==> src/rtl/axis_event_serializer_if.sv <==
// Bus bundle for the event serializer: valid-only 128-bit event input and
// 32-bit AXI4-Stream output toward the DMA writer.
interface axis_event_serializer_if;
  logic [127:0] s_axis_tdata;
  logic         s_axis_tvalid;
  logic [31:0]  m_axis_tdata;
  logic         m_axis_tvalid;
  logic         m_axis_tready;
  logic         m_axis_tlast;

  // master: the serializer itself (drives the AXI4-Stream output)
  modport master (
    input  s_axis_tdata,
    input  s_axis_tvalid,
    input  m_axis_tready,
    output m_axis_tdata,
    output m_axis_tvalid,
    output m_axis_tlast
  );

  // slave: the environment (event source and stream sink)
  modport slave (
    output s_axis_tdata,
    output s_axis_tvalid,
    output m_axis_tready,
    input  m_axis_tdata,
    input  m_axis_tvalid,
    input  m_axis_tlast
  );
endinterface

==> src/rtl/axis_event_serializer.sv <==
// Buffers 128-bit coincidence events in a small FIFO and emits each one as four
// 32-bit AXI4-Stream beats, with optional empty-hit filtering and status counters.
module axis_event_serializer #(
  parameter int unsigned FIFO_DEPTH_LOG2 = 2
) (
  input  logic                    aclk,
  input  logic                    areset,
  input  logic                    cfg_filter,
  axis_event_serializer_if.master bus,
  output logic [31:0]             sts_events,
  output logic [31:0]             sts_drops
);

  localparam int unsigned DEPTH = 1 << FIFO_DEPTH_LOG2;
  localparam int unsigned AW    = FIFO_DEPTH_LOG2;
  localparam int unsigned PTR_W = FIFO_DEPTH_LOG2 + 1;
  localparam int unsigned HIT_W = 66;

  logic [127:0]     r_mem [DEPTH];
  logic [PTR_W-1:0] r_wr_ptr;
  logic [PTR_W-1:0] r_rd_ptr;
  logic [1:0]       r_beat;
  logic [31:0]      r_events;
  logic [31:0]      r_drops;

  logic             w_empty;
  logic             w_full;
  logic             w_xfer;
  logic             w_pop;
  logic             w_qual;
  logic             w_push;
  logic             w_drop;
  logic [127:0]     w_head;
  logic [31:0]      w_beat_data;

  assign w_empty = (r_wr_ptr == r_rd_ptr);
  assign w_full  = (r_wr_ptr[PTR_W-1] != r_rd_ptr[PTR_W-1]) &&
                   (r_wr_ptr[AW-1:0] == r_rd_ptr[AW-1:0]);

  assign w_xfer  = ~w_empty & bus.m_axis_tready;
  assign w_pop   = w_xfer & (r_beat == 2'd3);

  // A full FIFO still accepts an event when the head's last beat leaves this cycle
  assign w_qual  = bus.s_axis_tvalid &
                   ~(cfg_filter & (bus.s_axis_tdata[HIT_W-1:0] == HIT_W'(0)));
  assign w_push  = w_qual & (~w_full | w_pop);
  assign w_drop  = w_qual & ~w_push;

  assign w_head  = r_mem[r_rd_ptr[AW-1:0]];

  always_comb begin
    w_beat_data = w_head[31:0];
    case (r_beat)
      2'd0:    w_beat_data = w_head[31:0];
      2'd1:    w_beat_data = w_head[63:32];
      2'd2:    w_beat_data = w_head[95:64];
      default: w_beat_data = w_head[127:96];
    endcase
  end

  // Event storage carries no reset; it is only observed while tvalid is high
  always_ff @(posedge aclk) begin
    if (w_push) begin
      r_mem[r_wr_ptr[AW-1:0]] <= bus.s_axis_tdata;
    end
  end

  always_ff @(posedge aclk or posedge areset) begin
    if (areset) begin
      r_wr_ptr <= '0;
      r_rd_ptr <= '0;
      r_beat   <= '0;
    end else begin
      if (w_push) begin
        r_wr_ptr <= r_wr_ptr + PTR_W'(1);
      end
      if (w_pop) begin
        r_rd_ptr <= r_rd_ptr + PTR_W'(1);
      end
      if (w_xfer) begin
        r_beat <= r_beat + 2'd1;
      end
    end
  end

  // Saturating status counters
  always_ff @(posedge aclk or posedge areset) begin
    if (areset) begin
      r_events <= '0;
      r_drops  <= '0;
    end else begin
      if (w_push && (r_events != 32'hFFFF_FFFF)) begin
        r_events <= r_events + 32'd1;
      end
      if (w_drop && (r_drops != 32'hFFFF_FFFF)) begin
        r_drops <= r_drops + 32'd1;
      end
    end
  end

  assign bus.m_axis_tvalid = ~w_empty;
  assign bus.m_axis_tdata  = w_beat_data;
  assign bus.m_axis_tlast  = ~w_empty & (r_beat == 2'd3);
  assign sts_events        = r_events;
  assign sts_drops         = r_drops;

endmodule

==> src/flat_wrapper.sv <==
// flat-port wrapper written by rule: the top's interface ports become plain ports
module axis_event_serializer_flat 
#(
  parameter int unsigned FIFO_DEPTH_LOG2 = 2
)
  (aclk, areset, cfg_filter, sts_events, sts_drops, bus_s_axis_tdata, bus_s_axis_tvalid, bus_m_axis_tready, bus_m_axis_tdata, bus_m_axis_tvalid, bus_m_axis_tlast);
  axis_event_serializer_if bus_i ();
  input  logic aclk;
  input  logic areset;
  input  logic cfg_filter;
  output logic [31:0] sts_events;
  output logic [31:0] sts_drops;
  input wire logic [$bits(bus_i.s_axis_tdata)-1:0] bus_s_axis_tdata;
  input wire logic [$bits(bus_i.s_axis_tvalid)-1:0] bus_s_axis_tvalid;
  input wire logic [$bits(bus_i.m_axis_tready)-1:0] bus_m_axis_tready;
  output wire logic [$bits(bus_i.m_axis_tdata)-1:0] bus_m_axis_tdata;
  output wire logic [$bits(bus_i.m_axis_tvalid)-1:0] bus_m_axis_tvalid;
  output wire logic [$bits(bus_i.m_axis_tlast)-1:0] bus_m_axis_tlast;
  assign bus_i.s_axis_tdata = bus_s_axis_tdata;
  assign bus_i.s_axis_tvalid = bus_s_axis_tvalid;
  assign bus_i.m_axis_tready = bus_m_axis_tready;
  assign bus_m_axis_tdata = bus_i.m_axis_tdata;
  assign bus_m_axis_tvalid = bus_i.m_axis_tvalid;
  assign bus_m_axis_tlast = bus_i.m_axis_tlast;
  axis_event_serializer #(.FIFO_DEPTH_LOG2(FIFO_DEPTH_LOG2)) u_core (.aclk(aclk), .areset(areset), .cfg_filter(cfg_filter), .bus(bus_i), .sts_events(sts_events), .sts_drops(sts_drops));
endmodule
==> config.mk <==
export PLATFORM = asap7
export DESIGN_NAME = axis_event_serializer_flat
export DESIGN_NICKNAME = d
export VERILOG_FILES = /design/src/rtl/axis_event_serializer_if.sv /design/src/rtl/axis_event_serializer.sv /design/src/flat_wrapper.sv
export SDC_FILE = /design/constraint.sdc
export NUM_CORES = 1
export LEC_CHECK = 0
export BUFFER_PORTS_ARGS = -buffer_cell BUFx4_ASAP7_75t_R
export CAP_MARGIN = 10
export CORE_AREA = 1 1 32.6 32.8
export CORNER = BC
export CTS_BUF_LIST = BUFx8_ASAP7_75t_R
export DETAILED_ROUTE_END_ITERATION = 16
export DIE_AREA = 0 0 33.6 33.8
export PLACE_DENSITY = 0.63
export SETUP_SLACK_MARGIN = 40.0
export SYNTH_ARGS = -nofsm -noshare
export SYNTH_HDL_FRONTEND = slang
export SYNTH_SLANG_ARGS = --single-unit
==> constraint.sdc <==
# times in ps, capacitances in fF
create_clock -name aclk -period 530 [get_ports aclk]
set_input_delay 79.5 -clock aclk [delete_from_list [all_inputs] [get_ports aclk]]
set_output_delay 79.5 -clock aclk [all_outputs]
set_load 2 [all_outputs]
* Yosys cells after proc, flatten, opt, wreduce, memory -nomap -nowiden
Memory sizes are Yosys's and may differ from the RTL's.
Cells that the tools add are included.
** Cells by class
- Add/sub/neg operators :: 5
- Eq/ne operators :: 8
- Muxes and demuxes :: 3
- Bitwise logic cells :: 12
- Reductions and logical operators :: 5
** Operator list (count)
- $pmux 32 s3 :: 1
- $logic_not 66->1 :: 1
- $add 32x1->32 const B :: 2
- $ne 32x32->1 const B :: 2
- $and 1x1->1 :: 7
- $add 3x1->3 const B :: 2
- $eq 2x2->1 const B :: 2
- $not 1->1 :: 4
- $eq 3x3->1 :: 1
- $logic_and 1x1->1 :: 3
- $add 2x1->2 const B :: 1
- $eq 2x1->1 const B :: 1
- $eq 2x2->1 :: 1
- $logic_not 2->1 :: 1
- $mux 1 :: 2
- $ne 1x1->1 :: 1
- $or 1x1->1 :: 1
** Storage, ports and cells
- Bits in registers :: 72
- Bits in writable memories :: 512
- Input port bits :: 133
- Output and inout bits :: 98
- Logic and storage cells :: 39
- Memories kept :: 1
** Memories
- u_core.r_mem :: words 4, width 128, rd ports 1, clocked after Yosys merged registers in 0, write ports 1, RTL line axis_event_serializer.sv:19 : logic [127:0] r_mem [DEPTH];

* Logic depth before layout (Yosys ltp)
Gate-level depths: netlist of run 1.
- Depth after elaboration :: 9
- Mapped depth :: 11
- Depth with buffers taken out :: 7

* Least setup slack after synthesis of run 1
Ideal clock, no wire load.
- Kind :: in2reg
- Start :: input bus_s_axis_tdata[35]
- End :: memory u_core.r_mem[0][5]
- Library setup time :: 15.2 ps
- Arrival :: 298.3 ps
- Data required time :: 514.8 ps
- Slack :: 216.5 ps
- Stages :: 11
- Path buffers :: 4
- Cell sequence :: OR4x1 OR5x1 OR4x1 OA31x2 BUFx3 AND4x1 BUFx2 BUFx3 BUFx3 NOR2x1 AO21x1
** On the way
- Cells in the longest elaborated chain, start to end :: 7
** RTL lines
- start: declaration :: RTL line flat_wrapper.sv:13 : input wire logic [$bits(bus_i.s_axis_tdata)-1:0] bus_s_axis_tdata;
- $logic_not 66->1 :: RTL line axis_event_serializer.sv:45 : ~(cfg_filter & (bus.s_axis_tdata[HIT_W-1:0] == HIT_W'(0)));
- $and 1x1->1 :: RTL line axis_event_serializer.sv:45
- $not 1->1 :: RTL line axis_event_serializer.sv:45
- $and 1x1->1 :: RTL line axis_event_serializer.sv:44 : assign w_qual = bus.s_axis_tvalid &
- $and 1x1->1 :: RTL line axis_event_serializer.sv:46 : assign w_push = w_qual & (~w_full | w_pop);
- $mux 1 :: RTL line axis_event_serializer.sv:63 : if (w_push) begin
- $mux 1 (implied by the code) :: RTL line axis_event_serializer.sv:64 : r_mem[r_wr_ptr[AW-1:0]] <= bus.s_axis_tdata;
- end: declaration :: RTL line axis_event_serializer.sv:19
Every way passes these cells.

* Worst setup path after layout of run 1
- Start :: register u_core.r_rd_ptr[1]
- End :: output bus_m_axis_tdata[9]
** On the way
- Cells in the longest elaborated chain, start to end :: 2
** RTL lines
- start: declaration :: RTL line axis_event_serializer.sv:21 : logic [PTR_W-1:0] r_rd_ptr;
- start signal: assignment :: RTL line axis_event_serializer.sv:78 : r_rd_ptr <= r_rd_ptr + PTR_W'(1);
- $mem_v2 4x128
- $pmux 32 s3 :: RTL line axis_event_serializer.sv:53 : case (r_beat)
- end: declaration :: RTL line flat_wrapper.sv:16 : output wire logic [$bits(bus_i.m_axis_tdata)-1:0] bus_m_axis_tdata;
Every way passes these cells.

==> impl_metrics.env, run 1 <==
export IMPL_status="finished clean"
export IMPL_globalplace_congestion=0.576
export IMPL_ff2ff_path_depth=8
export IMPL_crit_fanout=94
export IMPL_clockBufferDepth=3
export IMPL_first_global_vias=23344
export IMPL_synth_compound_area_share_pct=23.1
export IMPL_num_vias=26904
export IMPL_syn_cell_area_um2=395
export IMPL_power_mw=9.92
export IMPL_dp_slack_ps=127
export IMPL_min_to="u_core.r_mem[2][10]$_DFFE_PP_"
export IMPL_required_ps=451
export IMPL_htreeDepth=3
export IMPL_fin_crit_ps=477
export IMPL_synth_top_area_share_pct=37.8
export IMPL_synth_comb_area_leader="compound AO/OA/AOI/OAI gates"
export IMPL_grt_max_degree=95
export IMPL_hold_depth=2
export IMPL_hold_viol=0
export IMPL_drc=0
export IMPL_grt_pass1_wl_mm=14.1
export IMPL_ys_types=35
export IMPL_crit_type="flip-flop to primary output"
export IMPL_diodes=0
export IMPL_die_w_um=33.6
export IMPL_finalWorstSetupSlack_ps=52.8
export IMPL_rrSetupSlack_ps=138
export IMPL_port_buffers=230
export IMPL_synth_adder_area_share_pct=0
export IMPL_seq_area_frac_synth_pct=44.7
export IMPL_dr_pass1_iters=4
export IMPL_clock_sinks=584
export IMPL_whs_ps=30.4
export IMPL_post_dp_cell_area_um2=420
export IMPL_synth_top_cell_by_area="DFFHQNx1"
export IMPL_grtUsagem3_pct=19.3
export IMPL_wirelength_mm=9.68
export IMPL_end_kind="primary output"
export IMPL_worstMarginPinSlew_ps=296
export IMPL_setup_viol=0
export IMPL_crit_arrival_ps=398
export IMPL_path_clk_slew_ps=12
export IMPL_hpwl_mm=6.69
export IMPL_initial_core_util_pct=39.7
export IMPL_syn_inst=3084
export IMPL_ant_nets=0
export IMPL_top_usage_layer="M2"
export IMPL_finalClockSkew_ps=4.77
export IMPL_min_from="bus_s_axis_tdata[10]"
export IMPL_die_area_mm2=0.00114
export IMPL_start_kind="flip-flop"
export IMPL_grt_overflow_total=0
export IMPL_cts_tree="built"
export IMPL_die_h_um=33.8
export IMPL_wire_per_inst_um=2.66
export IMPL_insertion_delay_ps=69
export IMPL_peakVddDrop_v=0.00755
export IMPL_yosys_area_share_xor_xnor_pct=2.32
export IMPL_syn_avg_cell_area_um2=0.128
export IMPL_num_rows=117
export IMPL_final_area_um2=437
export IMPL_synthSimpleGateAreaFrac_pct=22.2
export IMPL_slew_headroom_pct=7.42
export IMPL_m2_usage_pct=24.0
export IMPL_fin_setup_tns_ps=0
export IMPL_finalMaxSlewViolations=0
export IMPL_via_per_inst=7.39
export IMPL_r2r_start="u_core.r_rd_ptr[1]$_DFFE_PP0P_"
export IMPL_grt_use_m4_pct=3.44
export IMPL_fin_crit_sh_pct=90.0
export IMPL_fmax_ghz=2.10
export IMPL_hold_class="input port to flip-flop"
export IMPL_dp_cells=3516
export IMPL_numCtsBuffers=72
export IMPL_r2r_end="u_core.r_mem[0][71]$_DFFE_PP_"
export IMPL_yosys_warnings=1
export IMPL_drive_gt1_share_pct=23.0
export IMPL_netlist_top_cells_area="DFFHQNx1 38%, AO21x1 14%, NOR2x1 12%"
export IMPL_ios=231
export IMPL_postCtsHoldBufs=0
export IMPL_core_area_um2=996
export IMPL_max_cap_violations=0
export IMPL_drt_iter0_markers=602
export IMPL_finalNonFillerCells=3639
export IMPL_syn2layout_area_growth_pct=10.6
export IMPL_fin_util_pct=43.8
export IMPL_p_per_area_mw_per_mm2=22700
export IMPL_grt_usage_pct=10.0
export IMPL_synth_seq_cells=584
export IMPL_rsz0062_at_grt="no"
export IMPL_nets=3433
export IMPL_crit_start="u_core.r_rd_ptr[1]$_DFFE_PP0P_"
export IMPL_power_leakage_nw=261
export IMPL_cts_root_buffer="BUFx8"
registers in the layout, indices dropped and copies added, names as in the netlist:
register and cells:
u_core.r_beat 2, u_core.r_mem 512, u_core.r_rd_ptr 3, u_core.r_wr_ptr 3
u_core.sts_drops 32, u_core.sts_events 32
metal layers:
layer / wire [um] / vias to the layer above / share of wire [%]
M1: - / 10546 / -
M2: 3900 / 14808 / 40
M3: 4480 / 1318 / 46
M4: 955 / 226 / 9.9
M5: 342 / 4 / 3.5
M6: 0 / 2 / 0
M7: 1 / - / 0.010
layout make-up:
type                       count  area (um2)
timing repair buffer         299        30.7
clock inverter                34        1.84
tie                           72        3.15
inverter                     293        12.9
multi-input combinational   1978         188
sequential                   584         177
clock buffer                  86        15.0
fill                        5022         559
tap                          293        8.54
cells by family after synthesis:
| family | count (synthesis) |
|---|---|
| AND/OR/NAND/NOR | 985 |
| other | 1 |
| XOR/XNOR | 56 |
| flip-flops | 584 |
| buffers and inverters | 521 |
| AO/OA/AOI/OAI | 937 |
critical path: stages, from the launching register on:
cell         delay [ps]
DFFASRHQNx1          51
BUFx6f               24
OA211x2              80
OA21x2               22
AO21x1               17
AO221x1              28
BUFx4                24
worst max path at each step:
stage / to / cells after the start
detailed placement: u_core.r_mem[0][111]$_DFFE_PP_ / 9
global route: bus_m_axis_tdata[9] / 6
CTS: bus_m_axis_tdata[18] / 8
floorplan: u_core.r_mem[0][5]$_DFFE_PP_ / 11
finish: bus_m_axis_tdata[9] / 6
global placement: u_core.r_mem[3][21]$_DFFE_PP_ / 10
cells in the final DEF (no fill, tap or decap), types with 42 or more instances in the layout:
master and instances:
NOR2x1 521, OAI21x1 47, AO21x1 616, OA211x2 217, DFFASRHQNx1 72, OR2x2 44, TIEHIx1 72, BUFx4 230
OR3x1 85, XNOR2x2 42, BUFx8 86, DFFHQNx1 512, BUFx3 48, INVx1 311, NAND2x1 223
power breakdown:
part | switching (mW) | internal [mW]
Clock | 0.620 | 0.749
Combinational | 2.31 | 2.54
Sequential | 0.612 | 3.09
synthesized netlist by cell type:
cell,count
XNOR2x2,42
OR4x1,39
AND2x2,13
NOR2x2,1
OA21x2,41
AO32x1,1
OAI21x1,47
OR3x2,2
AO221x1,7
BUFx6f,2
BUFx3,59
OR2x2,44
NAND3x2,1
AND5x1,1
AO21x1,616
AOI21x1,5
BUFx4f,1
NAND2x1,223
DFFHQNx1,512
DFFASRHQNx1,72
AND3x1,33
TIEHIx1,1
INVx1,293
OR5x1,13
OA31x2,1
AND4x1,6
XNOR2x1,13
NOR2x1,521
NAND3x1,2
OR4x2,1
OA211x2,217
BUFx2,166
XOR2x2,1
OR3x1,85
AOI22x1,2
repair_timing:
action                     in CTS  in global routing
gates resized for setup         0                  0
setup buffers                   0                  3
setup endpoints to repair       0                  7
Note: power is estimated with default switching activity, not from simulation.
==> inputs of run 2 (changes only) <==
clock period = 460 ps   (was 530 ps; I/O delays follow)
==> run 2 against run 1 <==
Net effect:
- worst hold slack got worse by 11 ps
- clock power rose by 19%
- final cell count rose by 0.11%
- clock skew rose by 1.4 ps
- critical path depth rose by 2
- register-to-register slack got worse by 67 ps
- global-route usage fell by 0.36 points
- flip-flop and latch count did not move
- power rose by 16%
- first-iteration DRC count fell by 7.8%
==> impl_metrics.env, run 2 (synthesis results as in run 1) <==
export IMPL_wire_per_inst_um=2.58
export IMPL_rsz0062_at_grt="no"
export IMPL_crit_type="flip-flop to primary output"
export IMPL_nets=3431
export IMPL_dr_pass1_iters=4
export IMPL_grt_pass1_wl_mm=13.7
export IMPL_globalplace_congestion=0.571
export IMPL_final_area_um2=439
export IMPL_core_area_um2=996
export IMPL_power_mw=11.5
export IMPL_slew_headroom_pct=17.6
export IMPL_first_global_vias=23533
export IMPL_insertion_delay_ps=71
export IMPL_syn2layout_area_growth_pct=11.2
export IMPL_grt_max_degree=117
export IMPL_num_vias=26996
export IMPL_ant_nets=0
export IMPL_swShare_pct=35.5
export IMPL_layout_commonest_cell="AO21x1"
export IMPL_hold_viol=0
export IMPL_setup_viol=0
export IMPL_drive_gt1_share_pct=23.0
export IMPL_required_ps=391
export IMPL_die_area_mm2=0.00114
export IMPL_clock_sinks=584
export IMPL_worstMarginPinSlew_ps=264
export IMPL_fmax_ghz=2.40
export IMPL_drc=0
export IMPL_peakVddDrop_v=0.00706
export IMPL_p_seq_share_pct=37.1
export IMPL_clockBufferDepth=3
export IMPL_via_per_inst=7.41
export IMPL_fin_crit_ps=417
export IMPL_htreeDepth=3
export IMPL_drt_iter0_markers=555
export IMPL_diodes=0
export IMPL_hpwl_mm=6.37
export IMPL_max_stage_delay_ps=42
export IMPL_ff2ff_path_depth=10
export IMPL_rrSetupSlack_ps=71
export IMPL_max_cap_violations=0
export IMPL_top_usage_layer="M2"
export IMPL_numCtsBuffers=71
export IMPL_cp_cell_sequence="BUFx6f, BUFx6f, NAND2x1, OA211x2, OR3x1, AND3x1, AO21x1, BUFx4"
export IMPL_end_kind="primary output"
export IMPL_largest_reg_flops=512
export IMPL_crit_arrival_ps=348
export IMPL_hold_depth=2
export IMPL_crit_top_cell="BUFx6f"
export IMPL_cts_tree="built"
export IMPL_p_per_area_mw_per_mm2=26200
export IMPL_wirelength_mm=9.40
export IMPL_switchingPower_mw=4.08
export IMPL_port_buffers=230
export IMPL_fin_crit_sh_pct=90.6
export IMPL_start_kind="flip-flop"
export IMPL_n_fill_cell=5056
export IMPL_die_h_um=33.8
export IMPL_post_dp_cell_area_um2=420
export IMPL_fin_setup_tns_ps=0
export IMPL_crit_fanout=96
export IMPL_combPwrFrac_pct=48.7
export IMPL_finalMaxSlewViolations=0
export IMPL_path_clk_slew_ps=12
export IMPL_hold_class="input port to flip-flop"
export IMPL_cts_root_buffer="BUFx8"
export IMPL_whs_ps=19.6
export IMPL_grtUsagem3_pct=17.2
export IMPL_grt_use_m4_pct=2.96
export IMPL_p_int_mw=7.41
export IMPL_status="finished clean"
export IMPL_grt_overflow_total=0
export IMPL_finalClockSkew_ps=6.14
export IMPL_final_cell_mix="616 x AO21x1, 521 x NOR2x1, 512 x DFFHQNx1"
export IMPL_p_clk_share_pct=14.2
export IMPL_ios=231
export IMPL_grt_usage_pct=9.68
export IMPL_die_w_um=33.6
export IMPL_num_rows=117
export IMPL_m2_usage_pct=24.2
export IMPL_power_leakage_nw=264
export IMPL_slowest_stage="DFFASRHQNx1"
export IMPL_initial_core_util_pct=39.7
## run 2: worst paths after layout
check,startpoint,endpoint
hold reg to reg,u_core.sts_drops[31]$_DFFE_PP0P_,u_core.sts_drops[31]$_DFFE_PP0P_
hold / removal,bus_s_axis_tdata[6],u_core.r_mem[2][6]$_DFFE_PP_
max in group asynchronous,areset,u_core.r_beat[1]$_DFFE_PP0P_
min in group asynchronous,areset,u_core.sts_drops[8]$_DFFE_PP0P_
setup / recovery,u_core.r_rd_ptr[1]$_DFFE_PP0P_,bus_m_axis_tdata[14]
setup reg to reg,u_core.r_rd_ptr[0]$_DFFE_PP0P_,u_core.r_mem[2][21]$_DFFE_PP_
## run 2: metal layers
layer	part of all wire, %	routed length, um
M4	9.5	895
M5	5.2	492
M6	0	0
M2	42	3960
M3	43	4040
M7	0.15	14
## run 2: worst max-delay path, delay by kind of cell, from the launching register on
family | cells | cell delay, ps
flops | 1 | 42
buf+inv | 3 | 65
compound gates | 2 | 41
simple gates | 3 | 77
## run 2: area by class of cell
| type | count | area [um2] | area share (%) |
|---|---|---|---|
| tie | 72 | 3.15 | 0.717 |
| tap | 293 | 8.54 | 1.94 |
| timing repair buffer | 298 | 32.4 | 7.38 |
| clock buffer | 92 | 16.1 | 3.66 |
| clock inverter | 33 | 1.66 | 0.378 |
| sequential | 584 | 177 | 40.2 |
| inverter | 293 | 12.9 | 2.93 |
| multi-input combinational | 1978 | 188 | 42.8 |
## run 2: repair_timing
action,4_1_cts,5_1_grt
pin swaps,4,7
hold buffers,0,0
setup buffers,1,3
resized for setup,2,11
cloned,0,1
setup endpoints to repair,16,29
## run 2: stage by stage
step / std cells / utilization [%] / setup WS [ps]
floorplan: 3155 / - / 157
CTS: 3639 / 44.0 / 40.3
global route: 3643 / 44.1 / 35.1
finish: 3643 / 44.1 / 43.0
detailed placement: 3513 / 42.2 / 76.7
global placement: 3513 / 42.2 / 77.5
## run 2: power by group through the flow
stage | sequential [mW] | clock [mW] | combinational (mW)
2_1_floorplan | 4.27 | 0 | 4.65
3_3_place_gp | 4.33 | 0 | 5.50
3_5_place_dp | 4.32 | 0 | 5.53
4_1_cts | 4.26 | 1.65 | 5.55
5_1_grt | 4.31 | 1.71 | 5.84
6_report | 4.26 | 1.63 | 5.60
==> inputs of run 3 (changes only) <==
PLACE_DENSITY = unset   (was 0.63)
==> run 3 against run 2 <==
Net effect:
- sequential power about the same
- critical path type unchanged
- power fell by 1.1%
- register-to-register slack better by 18 ps
- die area is the same
- cell area fell by 0.69%
- sequential share of layout area rose by 0.28 points
- clock-buffer cell count fell by 6
- largest power group unchanged
==> impl_metrics.env, run 3 (synthesis results as in run 1) <==
export IMPL_status="finished clean"
export IMPL_p_seq_share_pct=37.5
export IMPL_crit_fanout=59
export IMPL_die_h_um=33.8
export IMPL_p_per_area_mw_per_mm2=26000
export IMPL_crit_type="flip-flop to primary output"
export IMPL_r2r_start="u_core.sts_events[0]$_DFFE_PP0P_"
export IMPL_ff2ff_path_depth=7
export IMPL_insertion_delay_ps=70
export IMPL_wl_m3_mm=4.20
export IMPL_wire_per_inst_um=2.59
export IMPL_nets=3419
export IMPL_htreeDepth=3
export IMPL_r2r_end="u_core.sts_events[16]$_DFFE_PP0P_"
export IMPL_swShare_pct=35.7
export IMPL_die_w_um=33.6
export IMPL_worstMarginPinSlew_ps=224
export IMPL_finalWorstSetupSlack_ps=43.5
export IMPL_hold_viol=0
export IMPL_clock_sinks=584
export IMPL_power_mw=11.4
export IMPL_wl_m2_mm=4.03
export IMPL_first_global_vias=23210
export IMPL_fin_crit_sh_pct=90.5
export IMPL_switchingPower_mw=4.06
export IMPL_p_clk_share_pct=13.7
export IMPL_fin_setup_tns_ps=0
export IMPL_globalplace_congestion=0.568
export IMPL_dp_slack_ps=71.5
export IMPL_rsz0062_at_grt="yes"
export IMPL_crit_end="bus_m_axis_tdata[15]"
export IMPL_max_stage_delay_ps=46
export IMPL_setup_viol=0
export IMPL_numCtsBuffers=72
export IMPL_grt_overflow_total=0
export IMPL_via_per_inst=7.33
export IMPL_final_area_um2=436
export IMPL_grt_usage_pct=9.75
export IMPL_grt_pass1_wl_mm=13.8
export IMPL_clockBufferDepth=3
export IMPL_max_cap_violations=0
export IMPL_end_kind="primary output"
export IMPL_finalClockSkew_ps=4.71
export IMPL_rrSetupSlack_ps=89
export IMPL_num_rows=117
export IMPL_num_vias=26566
export IMPL_wirelength_mm=9.38
export IMPL_drive_gt1_share_pct=22.6
export IMPL_dr_wl_m4_um=861
export IMPL_finalMaxSlewViolations=0
export IMPL_peakVddDrop_v=0.00916
export IMPL_cts_root_buffer="BUFx8"
export IMPL_syn2layout_area_growth_pct=10.4
export IMPL_p_int_mw=7.30
export IMPL_cts_tree="built"
export IMPL_ant_nets=0
export IMPL_layout_commonest_cell="AO21x1"
export IMPL_crit_arrival_ps=347
export IMPL_dp_cells=3502
export IMPL_fin_util_pct=43.8
export IMPL_path_clk_slew_ps=12
export IMPL_fmax_ghz=2.40
export IMPL_whs_ps=19.2
export IMPL_routed_top_layer="M5"
export IMPL_drt_iter0_markers=598
export IMPL_post_dp_cell_area_um2=419
export IMPL_core_area_um2=996
export IMPL_dr_pass1_iters=5
export IMPL_hold_class="input port to flip-flop"
export IMPL_die_area_mm2=0.00114
export IMPL_combPwrFrac_pct=48.8
export IMPL_required_ps=391
export IMPL_cp_cell_sequence="BUFx8, BUFx10, NAND2x1, OA211x2, OR3x1, AND3x1, AO21x1, BUFx4"
export IMPL_port_buffers=230
export IMPL_finalNonFillerCells=3623
export IMPL_diodes=0
export IMPL_drc=0
export IMPL_power_leakage_nw=261
export IMPL_hpwl_mm=6.34
export IMPL_initial_core_util_pct=39.7
export IMPL_ios=231
export IMPL_largest_reg_flops=512
export IMPL_grt_max_degree=78
export IMPL_fin_crit_ps=416
export IMPL_slew_headroom_pct=30.1
export IMPL_start_kind="flip-flop"
export IMPL_crit_start="u_core.r_rd_ptr[1]$_DFFE_PP0P_"
export IMPL_final_cell_mix="616 x AO21x1, 521 x NOR2x1, 512 x DFFHQNx1"
export IMPL_slowest_stage="DFFASRHQNx1"
-- run 3: how the worst min path moves through the flow --
stage                                                 start                                 to  slack (ps)  cells past startpoint
after global placement    u_core.sts_events[31]$_DFFE_PP0P_  u_core.sts_events[31]$_DFFE_PP0P_          39                      1
after detailed placement  u_core.sts_events[31]$_DFFE_PP0P_  u_core.sts_events[31]$_DFFE_PP0P_          39                      1
after floorplan           u_core.sts_events[31]$_DFFE_PP0P_  u_core.sts_events[31]$_DFFE_PP0P_          38                      1
after global routing                  bus_s_axis_tdata[121]     u_core.r_mem[2][121]$_DFFE_PP_          14                      2
after CTS                             bus_s_axis_tdata[119]     u_core.r_mem[3][119]$_DFFE_PP_          12                      2
final                                 bus_s_axis_tdata[121]     u_core.r_mem[0][121]$_DFFE_PP_          19                      2
-- run 3: critical path, delay by kind of cell (launching register included) --
kind	cells	cell delay [ps]
buf+inv	3	93
compound gates	2	49
flops	1	46
simple gates	3	58
-- run 3: layer usage --
layer / up-vias / track usage (%)
M1: 10515 / -
M2: 14665 / 24.1
M3: 1171 / 18.2
M4: 215 / 3.32
M5: 0 / 2.43
M6: 0 / 0
M7: - / 0
-- run 3: what timing repair did --
item / in CTS / in global routing
pin swaps: 0 / 0
endpoints found under the setup margin: 29 / 13
hold buffers: 0 / 0
resized for setup: 1 / 12
setup buffers: 3 / 0
-- run 3: area by class of cell --
class / count / area (um2)
tap: 293 / 8.54
clock inverter: 32 / 1.63
multi-input combinational: 1978 / 188
clock buffer: 86 / 15.0
fill: 5112 / 560
inverter: 293 / 12.9
sequential: 584 / 177
tie: 72 / 3.15
timing repair buffer: 285 / 30.5
-- run 3: power by group through the flow --
stage / combinational [mW] / clock (mW) / sequential (mW)
after floorplan: 4.65 / 0 / 4.27
after global placement: 5.47 / 0 / 4.33
after detailed placement: 5.50 / 0 / 4.32
after CTS: 5.52 / 1.58 / 4.26
after global routing: 5.79 / 1.65 / 4.31
final: 5.54 / 1.56 / 4.26
